## src/rtl/logic_unit_pipe_if.sv

```systemverilog
// Handshake bundle between the ALU operand mux, the logic unit and writeback.
// The slave modport is the logic unit; the master modport is its environment.
interface logic_unit_pipe_if #(
   parameter int WIDTH = 32,
   parameter int CNT_W = 8
);
   logic             in_valid;
   logic             in_ready;
   logic [2:0]       in_op;
   logic             in_acc;
   logic             in_last;
   logic [WIDTH-1:0] in1;
   logic [WIDTH-1:0] in2;
   logic             out_valid;
   logic             out_ready;
   logic [WIDTH-1:0] out;
   logic             out_zero;
   logic             out_ones;
   logic [CNT_W-1:0] out_beats;

   modport slave (
      input  in_valid, in_op, in_acc, in_last, in1, in2, out_ready,
      output in_ready, out_valid, out, out_zero, out_ones, out_beats
   );

   modport master (
      output in_valid, in_op, in_acc, in_last, in1, in2, out_ready,
      input  in_ready, out_valid, out, out_zero, out_ones, out_beats
   );
endinterface

```

## src/rtl/logic_unit_pipe.sv

```systemverilog
// Registered eight-op bitwise unit with valid/ready on both sides and an
// accumulate mode that folds a chain of beats into a single result.
//
// state | meaning
// ------+--------------------------------------------------------------
// IDLE  | no chain open; operand A comes from in1
// ACC   | chain open; operand A comes from the accumulator, in_acc ignored
module logic_unit_pipe #(
   parameter int WIDTH = 32,
   parameter int CNT_W = 8
) (
   input logic clk,
   input logic rst_n,
   logic_unit_pipe_if.slave bus
);

   typedef enum logic {
      S_IDLE = 1'b0,
      S_ACC  = 1'b1
   } state_t;

   state_t           r_state;
   logic [WIDTH-1:0] r_acc;
   logic [CNT_W-1:0] r_cnt;
   logic             r_out_valid;
   logic [WIDTH-1:0] r_out;
   logic             r_out_zero;
   logic             r_out_ones;
   logic [CNT_W-1:0] r_out_beats;

   logic             w_in_ready;
   logic             w_fire;
   logic             w_produce;
   logic             w_open_chain;
   logic [WIDTH-1:0] w_a;
   logic [WIDTH-1:0] w_res;
   logic [CNT_W-1:0] w_cnt_inc;
   logic [CNT_W-1:0] w_beats;

   function automatic logic [WIDTH-1:0] f_op(input logic [2:0]       op,
                                             input logic [WIDTH-1:0] a,
                                             input logic [WIDTH-1:0] b);
      logic [WIDTH-1:0] r;
      r = '0;
      case (op)
         3'b000:  r = a & b;
         3'b001:  r = a | b;
         3'b010:  r = a ^ b;
         3'b011:  r = ~(a | b);
         3'b100:  r = a & ~b;
         3'b101:  r = a | ~b;
         3'b110:  r = a;
         default: r = ~a;
      endcase
      return r;
   endfunction

   assign w_in_ready = !r_out_valid || bus.out_ready;
   assign w_fire     = bus.in_valid && w_in_ready;

   always_comb begin
      w_a          = bus.in1;
      w_produce    = 1'b0;
      w_open_chain = 1'b0;
      w_beats      = CNT_W'(1);
      w_cnt_inc    = (r_cnt == {CNT_W{1'b1}}) ? r_cnt : r_cnt + CNT_W'(1);
      if (r_state == S_ACC) begin
         w_a       = r_acc;
         w_produce = w_fire && bus.in_last;
         w_beats   = w_cnt_inc;
      end else begin
         w_produce    = w_fire && (!bus.in_acc || bus.in_last);
         w_open_chain = w_fire && bus.in_acc && !bus.in_last;
      end
      w_res = f_op(bus.in_op, w_a, bus.in2);
   end

   always_ff @(posedge clk or negedge rst_n) begin
      if (!rst_n) begin
         r_state     <= S_IDLE;
         r_acc       <= '0;
         r_cnt       <= '0;
         r_out_valid <= 1'b0;
         r_out       <= '0;
         r_out_zero  <= 1'b0;
         r_out_ones  <= 1'b0;
         r_out_beats <= '0;
      end else begin
         // a new result takes priority over retiring the old one
         if (w_produce) begin
            r_out_valid <= 1'b1;
            r_out       <= w_res;
            r_out_zero  <= ~|w_res;
            r_out_ones  <= &w_res;
            r_out_beats <= w_beats;
         end else if (r_out_valid && bus.out_ready) begin
            r_out_valid <= 1'b0;
         end

         if (w_fire) begin
            case (r_state)
               S_IDLE: begin
                  if (w_open_chain) begin
                     r_acc   <= w_res;
                     r_cnt   <= CNT_W'(1);
                     r_state <= S_ACC;
                  end
               end
               default: begin
                  if (bus.in_last) begin
                     r_state <= S_IDLE;
                  end else begin
                     r_acc <= w_res;
                     r_cnt <= w_cnt_inc;
                  end
               end
            endcase
         end
      end
   end

   assign bus.in_ready  = w_in_ready;
   assign bus.out_valid = r_out_valid;
   assign bus.out       = r_out;
   assign bus.out_zero  = r_out_zero;
   assign bus.out_ones  = r_out_ones;
   assign bus.out_beats = r_out_beats;

endmodule

```

## src/flat_wrapper.sv

```systemverilog
// flat-port wrapper written by rule: the top's interface ports become plain ports
module logic_unit_pipe_flat 
#(
   parameter int WIDTH = 32,
   parameter int CNT_W = 8
)
  (clk, rst_n, bus_in_valid, bus_in_op, bus_in_acc, bus_in_last, bus_in1, bus_in2, bus_out_ready, bus_in_ready, bus_out_valid, bus_out, bus_out_zero, bus_out_ones, bus_out_beats);
  logic_unit_pipe_if #(.WIDTH(WIDTH), .CNT_W(CNT_W)) bus_i ();
  input logic clk;
  input logic rst_n;
  input wire logic [$bits(bus_i.in_valid)-1:0] bus_in_valid;
  input wire logic [$bits(bus_i.in_op)-1:0] bus_in_op;
  input wire logic [$bits(bus_i.in_acc)-1:0] bus_in_acc;
  input wire logic [$bits(bus_i.in_last)-1:0] bus_in_last;
  input wire logic [$bits(bus_i.in1)-1:0] bus_in1;
  input wire logic [$bits(bus_i.in2)-1:0] bus_in2;
  input wire logic [$bits(bus_i.out_ready)-1:0] bus_out_ready;
  output wire logic [$bits(bus_i.in_ready)-1:0] bus_in_ready;
  output wire logic [$bits(bus_i.out_valid)-1:0] bus_out_valid;
  output wire logic [$bits(bus_i.out)-1:0] bus_out;
  output wire logic [$bits(bus_i.out_zero)-1:0] bus_out_zero;
  output wire logic [$bits(bus_i.out_ones)-1:0] bus_out_ones;
  output wire logic [$bits(bus_i.out_beats)-1:0] bus_out_beats;
  assign bus_i.in_valid = bus_in_valid;
  assign bus_i.in_op = bus_in_op;
  assign bus_i.in_acc = bus_in_acc;
  assign bus_i.in_last = bus_in_last;
  assign bus_i.in1 = bus_in1;
  assign bus_i.in2 = bus_in2;
  assign bus_i.out_ready = bus_out_ready;
  assign bus_in_ready = bus_i.in_ready;
  assign bus_out_valid = bus_i.out_valid;
  assign bus_out = bus_i.out;
  assign bus_out_zero = bus_i.out_zero;
  assign bus_out_ones = bus_i.out_ones;
  assign bus_out_beats = bus_i.out_beats;
  logic_unit_pipe #(.WIDTH(WIDTH), .CNT_W(CNT_W)) u_core (.clk(clk), .rst_n(rst_n), .bus(bus_i));
endmodule
```

## config.mk

```make
export PLATFORM = asap7
export DESIGN_NAME = logic_unit_pipe_flat
export DESIGN_NICKNAME = d
export VERILOG_FILES = /design/src/rtl/logic_unit_pipe_if.sv /design/src/rtl/logic_unit_pipe.sv /design/src/flat_wrapper.sv
export SDC_FILE = /design/constraint.sdc
export NUM_CORES = 1
export LEC_CHECK = 0
export ABC_AREA = 1
export BUFFER_PORTS_ARGS = -buffer_cell BUFx2_ASAP7_75t_R
export CORE_ASPECT_RATIO = 1.4
export CORE_MARGIN = 0.75
export CORE_UTILIZATION = 25
export CORNER = WC
export CTS_BUF_LIST = BUFx16f_ASAP7_75t_R
export CTS_CLUSTER_DIAMETER = 5
export CTS_CLUSTER_SIZE = 25
export DETAILED_ROUTE_END_ITERATION = 10
export GPL_ROUTABILITY_DRIVEN = 0
export PLACE_DENSITY_LB_ADDON = 0.12
export SLEW_MARGIN = 15
export SYNTH_ARGS = -nofsm -noshare
export SYNTH_HDL_FRONTEND = slang
export SYNTH_SLANG_ARGS = --single-unit
```

## constraint.sdc

```tcl
# times in ps, capacitances in fF
create_clock -name clk -period 1142 [get_ports clk]
set_clock_uncertainty 10 [all_clocks]
set_input_delay 228.4 -clock clk [delete_from_list [all_inputs] [get_ports clk]]
set_output_delay 228.4 -clock clk [all_outputs]
set_load 1 [all_outputs]
```

---- Word-level counts from Yosys, hierarchy flattened ----
Cells that the tools add are included.
operators by class
  shifts and indexed selects .............. 0
  reduce and logical (&&, ||, !) cells .... 18
  equality and inequality tests ........... 8
  divide/modulo/power cells ............... 0
  mux-type cells .......................... 17
  $mul .................................... 0
  bitwise operators ....................... 8
  $add $sub $neg .......................... 1
  order comparisons ....................... 0
operator list
  cell                                                                    count
  32-bit case mux with 7 select lines                                     1
  32-bit two-way mux                                                      4
  32-bit inverter                                                         3
  32-bit AND                                                              2
  32-bit OR                                                               2
  8-bit two-way mux                                                       5
  32-bit AND reduction                                                    1
  32-bit OR reduction                                                     1
  32-bit XOR                                                              1
  3-bit equality test (second input constant)                             3
  8-bit by 1-bit adder with 8-bit output (second input constant)          1
  8-bit equality test (second input constant)                             1
  1-bit two-way mux                                                       7
  3-bit by 2-bit equality test with 1-bit output (second input constant)  2
  1-bit logical AND                                                       6
  1-bit logical NOT                                                       4
  2-bit nonzero test                                                      2
  3-bit by 1-bit equality test with 1-bit output (second input constant)  1
  3-bit logical NOT                                                       1
  3-bit AND reduction                                                     1
  1-bit logical OR                                                        2
  2-bit inequality test (second input constant)                           1
storage, ports and cells
  bits of input ports ..................... 73
  bits in registers ....................... 84
  memory bits (writable) .................. 0
  logic and storage cells ................. 60
  latch bits .............................. 0
  bits in read-only memories .............. 0
  output and inout bits ................... 44
  memories kept ........................... 0

---- Logic depth before layout (Yosys ltp) ----
Gate-level depths: netlist (run 1).
  depth after elaboration ................. 8
  depth in mapped cells ................... 14
  mapped depth without buffers ............ 12

---- Worst setup path after synthesis (run 1) ----
No wires, ideal clock.
  kind .................................... input-to-reg
  from .................................... input bus_in_op[1]
  to ...................................... register u_core.r_out_zero, in the netlist u_core.bus.out_zero
  data required time ...................... 1095.4 ps
  cell stages on the path ................. 12
  arrival ................................. 569.4 ps
  path slack .............................. 526.1 ps
  path through ............................ BUFx6f > NOR2x2 > INVx3 > NAND2x2 > INVx2 > BUFx3 > NAND2x1 > AOI21x1 > NOR2x1 > AND3x1 > NAND3x1 > OAI21x1
between the ends
  cells in the longest elaborated chain, start to end .. 4
RTL lines
  what                                               line                   source
  start: declaration                                 flat_wrapper.sv:12     input wire logic [$bits(bus_i.in_op)-1:0] bus_in_op;
  3-bit equality test, or another cell as far along  logic_unit_pipe.sv:45  case (op)
  32-bit case mux with 7 select lines *              logic_unit_pipe.sv:45
  32-bit OR reduction *                              logic_unit_pipe.sv:93  r_out_zero <= ~|w_res;
  1-bit logical NOT *                                logic_unit_pipe.sv:93
  end signal: assignment                             logic_unit_pipe.sv:93
  end: declaration                                   logic_unit_pipe.sv:27  logic r_out_zero;
Mark *: on every way between the ends. The rest lies on a longest branch, timed or not.
A chain may end at the register's enable or synchronous reset.

---- Worst setup path after layout (run 1) ----
  from .................................... input bus_in_op[2]
  to ...................................... register u_core.r_out_zero, in the netlist u_core.bus.out_zero
The elaborated chain is that of the path after synthesis.

==> results of run 1 <==
## per-stage QoR
stage               cell area (um2)  utilization, %  hold slack, ps  worst slack (ps)  power [uW]
floorplan                       122               -            69.5               526         213
global placement                132            28.1            74.0               288         245
detailed placement              132            28.1            75.1               287         245
CTS                             136            28.9            75.1               363         325
global route                    137            29.0            77.0               340         336
finish                          137            29.0            75.1               375         320
## sequential cells by signal, indices dropped and copies added, names as in the netlist
name / flops
u_core.bus.out: 32
u_core.r_acc: 32
u_core.bus.out_beats: 8
u_core.r_cnt: 8
u_core.bus.out_ones: 1
u_core.bus.out_valid: 1
u_core.bus.out_zero: 1
u_core.r_state: 1
## cell families after synthesis
logic type | count (synthesis) | synth area share (%)
AOI/OAI and AO/OA | 290 | 26.6
xor gates and xnor gates | 6 | 0.813
buffers and inverters | 200 | 9.52
DFF | 84 | 26.9
other | 1 | 0.0369
and+or+nand+nor | 465 | 36.2
## cells in the mapped netlist
master | count | area share, %
AND2x2 | 20 | 1.5
AND3x1 | 3 | 0.22
AO21x1 | 91 | 6.7
AOI21x1 | 84 | 8.3
AOI22x1 | 2 | 0.25
BUFx12f | 1 | 0.22
BUFx2 | 39 | 2.4
BUFx3 | 13 | 0.96
BUFx4f | 1 | 0.099
BUFx6f | 4 | 0.49
DFFASRHQNx1 | 84 | 27
INVx1 | 136 | 5.0
INVx2 | 4 | 0.20
INVx3 | 2 | 0.12
NAND2x1 | 194 | 14
NAND2x2 | 5 | 0.62
NAND3x1 | 19 | 2.6
NOR2x1 | 210 | 16
NOR2x2 | 3 | 0.37
NOR3x1 | 4 | 0.54
OA21x2 | 21 | 1.8
OAI21x1 | 74 | 7.3
OAI22x1 | 18 | 2.2
OR2x2 | 7 | 0.52
TIEHIx1 | 1 | 0.037
XNOR2x2 | 1 | 0.14
XOR2x2 | 5 | 0.68
## where the power goes
group	total [uW]	switching, uW	internal (uW)
logic	142	81.3	59.9
registers	99.6	13.2	86.2
clock network	78.5	33.7	44.7
## cells in the final DEF (no fill, tap or decap), types with 3 or more instances in the layout
cell	count
NOR2x1	210
NAND2x1	194
INVx1	136
BUFx2	121
AO21x1	91
AOI21x1	84
DFFASRHQNx1	84
TIEHIx1	84
OAI21x1	74
OA21x2	21
AND2x2	20
NAND3x1	19
OAI22x1	18
BUFx16f	9
OR2x2	7
INVx2	7
NAND2x2	5
XOR2x2	5
BUFx5	5
NOR3x1	4
NOR2x2	3
AND3x1	3
BUFx6f	3
## worst paths after layout
path                                    start                   to  cells past startpoint
min in group asynchronous               rst_n      u_core.r_acc[5]                      1
min                        u_core.bus.out[28]   u_core.bus.out[28]                      1
max in group asynchronous               rst_n      u_core.r_acc[2]                      2
max reg2reg                    u_core.r_state  u_core.bus.out_zero                      9
max                              bus_in_op[2]  u_core.bus.out_zero                     12
min reg2reg                u_core.bus.out[28]   u_core.bus.out[28]                      1
## layout make-up
cell class / instances / area, um2
repair buffers: 133 / 10.2
flip-flops and latches: 84 / 31.8
well taps: 190 / 5.54
fillers: 2444 / 334
clock buffers: 9 / 2.89
inverters: 142 / 6.33
clock inverters: 7 / 1.02
multi-input cells: 761 / 75.2
tie cells: 84 / 3.67
## layer usage
metal / vias up / share of wire (%)
M2: 4983 / 39
M5: 2 / 2.3
M4: 59 / 4.1
M7: - / 0
M3: 276 / 55
M1: 3530 / -
M6: 0 / 0
==> impl_metrics.py, run 1 <==
metrics = {
    "logic_synthesis": {
        "synth_cell_types": 27,
        "ys_ff_latch": 84,
        "netlist_area_um2": 118,
        "postSynthCellCount": 1046,
        "synth.yosys.seq_area_share_pct": 26.9,
        "ys_warn_count": 1,
        "syn_avg_cell_area_um2": 0.113,
    },
    "worst_setup_path": {
        "critPathCaptureType": "register",
        "cp.arrival_ps": 811,
        "slowest_stage": "INVx3",
        "crit_chain": "BUFx3 > INVx3 > NAND2x1 > NOR2x1 > NOR2x1 > AOI21x1 > NAND2x1 > NOR2x1 > NAND2x1 > NOR2x1 > NAND3x1 > OAI21x1",
        "crit_path_max_fanout": 36,
        "startpoint_type": "primary input",
        "worst-path-buf-inv": 2,
        "max_stage_delay_ps": 119,
        "cp_top_family": "simple AND/OR/NAND/NOR gates",
        "crit_required_ps": 1186,
        "r2r_setup_slack_ps": 470,
        "worst_path_most_repeated_cell": "NOR2x1",
        "crit_type": "in -> reg",
    },
    "power_and_ir_drop": {
        "peakVddDrop_mv": 0.992,
        "powerDensity_mw_per_mm2": 2340,
        "cellLeakagePower_uw": 1.20,
    },
    "clock_tree": {
        "insertion_delay_ps": 70,
        "ctsLongestPathBuffers": 2,
        "cts_tree": "built",
        "htree_num_levels": 3,
        "numCtsBuffers": 9,
        "cts_setup_buffers": 0,
        "cts.sinks": 84,
        "postCtsHoldBufs": 0,
        "clkSlewWorstSetupHoldPaths_ps": 17,
        "cts_resized": 0,
        "cts-root-buf": "BUFx16f",
    },
    "routing": {
        "vias": 8850,
        "drt-total-wl_mm": 3.34,
        "wl_m2_mm": 1.30,
        "remaining_drc_errors": 0,
        "wl_m3_mm": 1.82,
        "vias_per_cell": 6.28,
        "wl_per_cell_um": 2.37,
        "detail_route.iter0.violations": 89,
        "route.m4.wl_um": 136,
        "ant_nets": 0,
        "dr.pass1.iters": 4,
    },
    "die": {
        "start_util_pct": 25.1,
        "die_w_um": 19.9,
        "die_h_um": 27.2,
        "rows": 95,
        "core_um2": 471,
        "die_area_um2": 542,
        "pin_count": 117,
    },
    "global_routing": {
        "gr-total-overflow": 0,
        "grt_use_m3_pct": 17.4,
        "m4_usage_pct": 1.50,
        "gr-usage-m2_pct": 15.9,
        "grt_pass1_wl_mm": 4.93,
        "grt_max_degree": 69,
        "grtUsageTotal_pct": 7.62,
        "grt-busiest-layer": "M3",
        "grt_pass1_vias": 8429,
    },
    "timing": {
        "finalHoldViolations": 0,
        "tightest_slew_ps": 248,
        "fmax_mhz": 1300,
        "slew_viol_final": 0,
        "max-slew-margin-rel_pct": 22.5,
        "setup_viol": 0,
        "fin_crit_sh_pct": 67.2,
        "setup_tns_ps": 0,
        "period_minus_slack_ps": 767,
        "grt_setup_unrepaired": "no",
    },
    "placed_design": {
        "port_buffers": 116,
        "dpl.hpwl_mm": 2.50,
        "place_inst": 1390,
    },
    "finish": {
        "drive_above_1_share_pct": 17.8,
        "instances_no_fill": 1410,
        "final_nets": 1288,
        "diodes": 0,
        "syn2layout_area_growth_pct": 15.5,
    },
    "flow_run": {
        "maxCapViolations": 0,
    },
    "min_path": {
        "hp-class": "reg -> reg",
    },
    "run_status": {
        "outcome": "finished, final reports clean",
    },
}
Note: power is estimated with default switching activity, not from simulation.
==> run 2: changes to the inputs <==
==> constraint.sdc (replaced) <==
# times in ps, capacitances in fF
create_clock -name clk -period 805 [get_ports clk]
set_clock_uncertainty 10 [all_clocks]
set_input_delay 161 -clock clk [delete_from_list [all_inputs] [get_ports clk]]
set_output_delay 161 -clock clk [all_outputs]
set_load 1 [all_outputs]
==> run 2 against run 1 <==
  * First-iteration DRC count rose by 61%
  * Via count rose by 1.1%
  * Die area did not move
  * Count of clock-buffer cells in the layout did not move
  * Critical path depth did not move
  * Cell count rose by 0.43%
  * Sequential share of layout area fell by 0.067 points
  * Sequential power rose by 43%
  * Sequential cell count did not move
==> impl_metrics.py, run 2 (synthesized netlist as in run 1, its figures left out) <==
metrics = {
    "timing": {
        "fin_crit_sh_pct": 74.4,
        "grt_setup_unrepaired": "no",
        "tightest_slew_ps": 257,
        "period_minus_slack_ps": 599,
        "setup_tns_ps": 0,
        "setup_viol": 0,
        "max-slew-margin-rel_pct": 19.8,
        "fmax_mhz": 1670,
        "finalHoldViolations": 0,
        "slew_viol_final": 0,
    },
    "clock_tree": {
        "postCtsHoldBufs": 0,
        "cts.sinks": 84,
        "cts_resized": 0,
        "cts_setup_buffers": 0,
        "ctsLongestPathBuffers": 2,
        "htree_num_levels": 3,
        "cts_tree": "built",
        "clkSlewWorstSetupHoldPaths_ps": 18,
        "insertion_delay_ps": 70,
        "numCtsBuffers": 9,
        "cts-root-buf": "BUFx16f",
    },
    "worst_setup_path": {
        "crit_path_end": "u_core.bus.out_zero",
        "critPathCaptureType": "register",
        "r2r-start": "u_core.r_state",
        "crit_start": "bus_in_op[0]",
        "startpoint_type": "primary input",
        "crit_type": "in -> reg",
        "crit_chain": "BUFx2 > AOI21x1 > BUFx3 > NAND3x1 > INVx1 > OAI21x1 > NAND2x1 > NOR2x1 > NAND2x1 > NOR2x1 > NAND3x1 > OAI21x1",
        "r2r_setup_slack_ps": 228,
        "crit_path_max_fanout": 32,
        "slowest_stage": "BUFx3",
        "crit_required_ps": 851,
        "r2r-end": "u_core.bus.out_zero",
        "cp.arrival_ps": 645,
        "ff2ff_path_depth": 11,
        "max_stage_delay_ps": 115,
    },
    "die": {
        "die_w_um": 19.9,
        "start_util_pct": 25.1,
        "core_um2": 471,
        "die_area_um2": 542,
        "pin_count": 117,
        "die_h_um": 27.2,
        "rows": 95,
    },
    "routing": {
        "highest_layer": "M5",
        "route.m4.wl_um": 154,
        "drt-total-wl_mm": 3.36,
        "ant_nets": 0,
        "wl_m3_mm": 1.86,
        "detail_route.iter0.violations": 143,
        "wl_per_cell_um": 2.37,
        "wl_m2_mm": 1.27,
        "remaining_drc_errors": 0,
        "vias": 8949,
        "vias_per_cell": 6.32,
        "dr.pass1.iters": 3,
    },
    "global_routing": {
        "grt_pass1_vias": 8494,
        "gr-total-overflow": 0,
        "grt_pass1_wl_mm": 4.93,
        "grt_max_degree": 72,
        "grtUsageTotal_pct": 7.65,
    },
    "placed_design": {
        "dpl.hpwl_mm": 2.54,
        "port_buffers": 116,
    },
    "power_and_ir_drop": {
        "powerDensity_mw_per_mm2": 3310,
        "cellLeakagePower_uw": 1.22,
        "peakVddDrop_mv": 1.22,
        "power_uw": 454,
    },
    "min_path": {
        "hp-class": "reg -> reg",
        "hold_depth": 1,
    },
    "flow_run": {
        "maxCapViolations": 0,
    },
    "finish": {
        "layout_common_cells": "210 x NOR2x1, 194 x NAND2x1, 137 x INVx1",
        "syn2layout_area_growth_pct": 15.8,
        "drive_above_1_share_pct": 18.1,
        "diodes": 0,
        "final_common_cell": "NOR2x1",
        "final_nets": 1294,
    },
    "run_status": {
        "outcome": "finished, final reports clean",
    },
}
-- run 2: cell count changes in the layout (fill, tap and decap cells not counted), moves of 2 or more --
cell / delta
CKINVDCx5p33: -2
BUFx3: +6
INVx3: +2
INVx2: -3
BUFx5: -3
BUFx6f: +3
-- run 2: per-layer routing --
metal  up-vias  global-route usage, %
M3         296                   17.8
M4          61                   1.80
M7           -                      0
M5           0                   1.65
M6           0                      0
M2        5050                   15.5
M1        3542                      -
-- run 2: where the power goes --
group          switching (uW)  internal [uW]  leakage, uW
registers                19.3            122        0.196
clock network            47.0           63.8       0.0738
logic                     115           85.4        0.946
total                     182            271         1.22
-- run 2: how the worst min path moves through the flow --
stage	start	end
finish	u_core.bus.out[28]	u_core.bus.out[28]
global route	u_core.bus.out[28]	u_core.bus.out[28]
CTS	u_core.bus.out[28]	u_core.bus.out[28]
detailed placement	u_core.bus.out[28]	u_core.bus.out[28]
global placement	u_core.bus.out[28]	u_core.bus.out[28]
floorplan	u_core.bus.out[28]	u_core.bus.out[28]
-- run 2: critical path: cells and delay by family --
family	cells	cell delay [ps]
and+or+nand+nor	6	184
AOI/OAI and AO/OA	3	90
buffers and inverters	3	185
-- run 2: per-stage QoR --
stage               setup WS (ps)  cells  hold slack, ps  utilization [%]  cell area (um2)
detailed placement            135   1400            74.9             28.3              133
CTS                           208   1416            74.9             29.1              137
finish                        206   1416            73.9             29.1              137
floorplan                     256   1129            69.5                -              122
global placement              143   1400            74.4             28.3              133
global route                  186   1416            75.8             29.1              137
-- run 2: layout make-up --
cell class / count / area [um2]
Tie cell: 84 / 3.67
Clock inverter: 7 / 0.846
Tap cell: 190 / 5.54
Fill cell: 2368 / 334
Clock buffer: 9 / 2.89
Inverter: 142 / 6.33
Multi-Input combinational cell: 761 / 75.2
Timing Repair Buffer: 139 / 10.8
Sequential cell: 84 / 31.8
==> run 3: changes to the inputs <==
--- a/config.mk
+++ b/config.mk
@@ -5,7 +5,7 @@
 export SDC_FILE = /design/constraint.sdc
 export NUM_CORES = 1
 export LEC_CHECK = 0
-export ABC_AREA = 1
+export ABC_AREA = 0
 export BUFFER_PORTS_ARGS = -buffer_cell BUFx2_ASAP7_75t_R
 export CORE_ASPECT_RATIO = 1.4
 export CORE_MARGIN = 0.75
==> constraint.sdc (replaced) <==
# times in ps, capacitances in fF
create_clock -name clk -period 581 [get_ports clk]
set_clock_uncertainty 10 [all_clocks]
set_input_delay 116.2 -clock clk [delete_from_list [all_inputs] [get_ports clk]]
set_output_delay 116.2 -clock clk [all_outputs]
set_load 1 [all_outputs]
==> run 3 against run 2 <==
  * Hold slack lost 14 ps
  * Synthesized cell count shrank 25%
  * Sequential cell count unchanged
  * Worst setup slack got worse by 180 ps
  * Register-to-register slack worse by 210 ps
  * First-iteration DRC count shrank 20%
  * Clock power increased by 35%
  * Combinational power up 29%
  * Die area fell by 17%
  * Sequential share of layout area grew 3.2 points
  * Cell count fell by 16%
  * Sequential power increased by 32%
  * Largest cell class unchanged
  * Largest power group unchanged
==> impl_metrics.py, run 3 <==
metrics = {
    "finish": {
        "multi_input_area_um2": 56.3,
        "seqCellArea_um2": 31.8,
        "layout_common_cells": "167 x BUFx2, 132 x AO21x1, 84 x DFFASRHQNx1, 84 x TIEHIx1",
        "fin_util_pct": 31.7,
        "drive_above_1_share_pct": 42.2,
        "final_common_cell": "BUFx2",
        "n_fill_cell": 1953,
        "design_area_um2": 121,
        "diodes": 0,
        "final_nets": 1093,
        "syn2layout_area_growth_pct": 25.0,
    },
    "worst_setup_path": {
        "ff2ff_path_depth": 10,
        "crit_required_ps": 606,
        "cp.arrival_ps": 585,
        "r2r_setup_slack_ps": 21,
        "crit_start": "u_core.r_state",
        "r2r-end": "u_core.bus.out_zero",
        "crit_type": "reg -> reg",
        "startpoint_type": "register",
        "crit_path_end": "u_core.bus.out_zero",
        "r2r-start": "u_core.r_state",
        "critPathCaptureType": "register",
        "crit_path_max_fanout": 9,
    },
    "flow_run": {
        "maxCapViolations": 0,
    },
    "routing": {
        "drt-total-wl_mm": 2.63,
        "wl_per_cell_um": 2.20,
        "vias_per_cell": 6.40,
        "wl_m3_mm": 1.23,
        "remaining_drc_errors": 0,
        "dr.pass1.iters": 2,
        "detail_route.iter0.violations": 114,
        "ant_nets": 0,
        "vias": 7645,
        "wl_m2_mm": 1.19,
        "route.m4.wl_um": 134,
    },
    "global_routing": {
        "gr-total-overflow": 0,
        "grt_pass1_vias": 6861,
        "grt_pass1_wl_mm": 3.87,
        "grtUsageTotal_pct": 7.02,
        "grt_max_degree": 44,
    },
    "placed_design": {
        "placed_area_um2": 116,
        "dpl.hpwl_mm": 2.00,
        "dp_slack_ps": -26.3,
        "port_buffers": 116,
    },
    "power_and_ir_drop": {
        "peakVddDrop_mv": 2.46,
        "p_clk_share_pct": 25.0,
        "p_switching_uw": 207,
        "powerDensity_mw_per_mm2": 4960,
        "pwr-share-comb_pct": 43.6,
        "cellLeakagePower_uw": 1.27,
        "p_seq_share_pct": 31.4,
        "p_int_uw": 390,
        "switching_share_pct": 34.5,
    },
    "die": {
        "rows": 85,
        "die_area_um2": 448,
        "pin_count": 117,
        "die_w_um": 18.1,
        "start_util_pct": 25.3,
        "die_h_um": 24.7,
        "core_um2": 380,
    },
    "logic_synthesis": {
        "yosysMostFrequentCell": "AO21x1",
        "synth_area_leaders": "DFFASRHQNx1 33%, AO21x1 12%, AND2x2 6.8%, NOR2x1 6.8%, OA21x2 5.8%",
        "synth_commonest_cells": "133 x AO21x1, 84 x DFFASRHQNx1, 76 x INVx1",
        "synth_top_area_cell": "DFFASRHQNx1",
        "ys_ff_latch": 84,
        "synth.yosys.seq_area_share_pct": 33.0,
        "yosysTopAreaCellShare_pct": 33.0,
        "synth_cell_types": 28,
        "ys.flop_type": "DFFASRHQNx1",
        "syn_avg_cell_area_um2": 0.123,
        "ys_warn_count": 1,
        "postSynthCellCount": 781,
        "netlist_area_um2": 96.4,
        "postSynth.asyncResetShare_pct": 100,
    },
    "timing": {
        "grt_setup_unrepaired": "no",
        "setup_tns_ps": 0,
        "finalHoldViolations": 0,
        "slew_viol_final": 0,
        "max-slew-margin-rel_pct": 51.7,
        "tightest_slew_ps": 155,
        "period_minus_slack_ps": 560,
        "fmax_mhz": 1790,
        "fin_hold_ws_ps": 60.1,
        "setup_viol": 0,
        "fin_ws_ps": 21.3,
        "fin_crit_sh_pct": 96.3,
    },
    "clock_tree": {
        "cts.sinks": 84,
        "htree_num_levels": 3,
        "insertion_delay_ps": 69,
        "cts_tree": "built",
        "cts-root-buf": "BUFx16f",
        "ctsLongestPathBuffers": 2,
        "numCtsBuffers": 9,
        "postCtsHoldBufs": 0,
        "clkSlewWorstSetupHoldPaths_ps": 19,
    },
    "run_status": {
        "outcome": "finished, final reports clean",
    },
    "min_path": {
        "hp-class": "in -> async",
    },
}
-- run 3: repair_timing --
item                                    4_1_cts  5_1_grt
endpoints found under the setup margin        1        2
cloned                                        0        2
gates resized for setup                       3        8
setup buffers                                 0        1
pin swaps                                     0        0
-- run 3: cell type report --
type / instances / area share, %
repair buffers: 203 / 13.8
inverters: 77 / 2.83
clock buffers: 9 / 2.39
well taps: 170 / 4.11
multi-input cells: 561 / 46.7
flip-flops and latches: 84 / 26.4
tie cells: 84 / 3.05
clock inverters: 7 / 0.689
-- run 3: power groups by stage --
stage,Sequential (uW),Clock (uW),Combinational [uW]
after floorplan,188,0,192
after global placement,190,0,261
after detailed placement,189,0,261
after CTS,188,152,262
after global routing,190,156,278
final,188,150,261
-- run 3: metrics by stage --
stage | power, uW | instances
2_1_floorplan | 379 | 864
3_3_place_gp | 450 | 1176
3_5_place_dp | 451 | 1176
4_1_cts | 602 | 1192
5_1_grt | 624 | 1195
6_report | 598 | 1195
-- run 3: worst min-delay path by stage --
stage                                        from                      end  slack [ps]  cells after the start
after global routing                        rst_n       u_core.bus.out[19]          62                      1
after floorplan                             rst_n        u_core.bus.out[0]          78                      0
after CTS                                   rst_n       u_core.bus.out[19]          62                      1
after global placement    u_core.bus.out_beats[3]  u_core.bus.out_beats[3]          92                      2
final                                       rst_n       u_core.bus.out[19]          60                      1
after detailed placement  u_core.bus.out_beats[7]  u_core.bus.out_beats[7]          92                      2
-- run 3: cells by family after synthesis --
group                    after synthesis  share of synthesized area [%]
other                                  1                         0.0454
flip-flops                            84                           33.0
XOR/XNOR                              34                           5.66
buffers and inverters                135                           8.56
AO/OA/AOI/OAI                        266                           27.6
adder cells (fa/ha/maj)               16                           2.18
AND/OR/NAND/NOR                      245                           22.9
-- run 3: worst max-delay path, cell delays in order, from the launching register on --
cell	delay, ps
DFFASRHQNx1	79
BUFx3	41
BUFx4f	48
NOR2x1	28
AO21x1	49
MAJx2	51
OAI21x1	17
AO21x1	38
AND5x1	64
AND5x1	64
AO31x2	34
-- run 3: per-layer routing --
layer | share of wire, % | global-route usage (%) | vias to the layer above
M4 | 5.1 | 1.22 | 64
M6 | 0 | 0 | 0
M2 | 45 | 17.5 | 4244
M5 | 2.4 | 1.95 | 0
M7 | 0 | 0 | -
M1 | - | - | 3039
M3 | 47 | 13.6 | 298
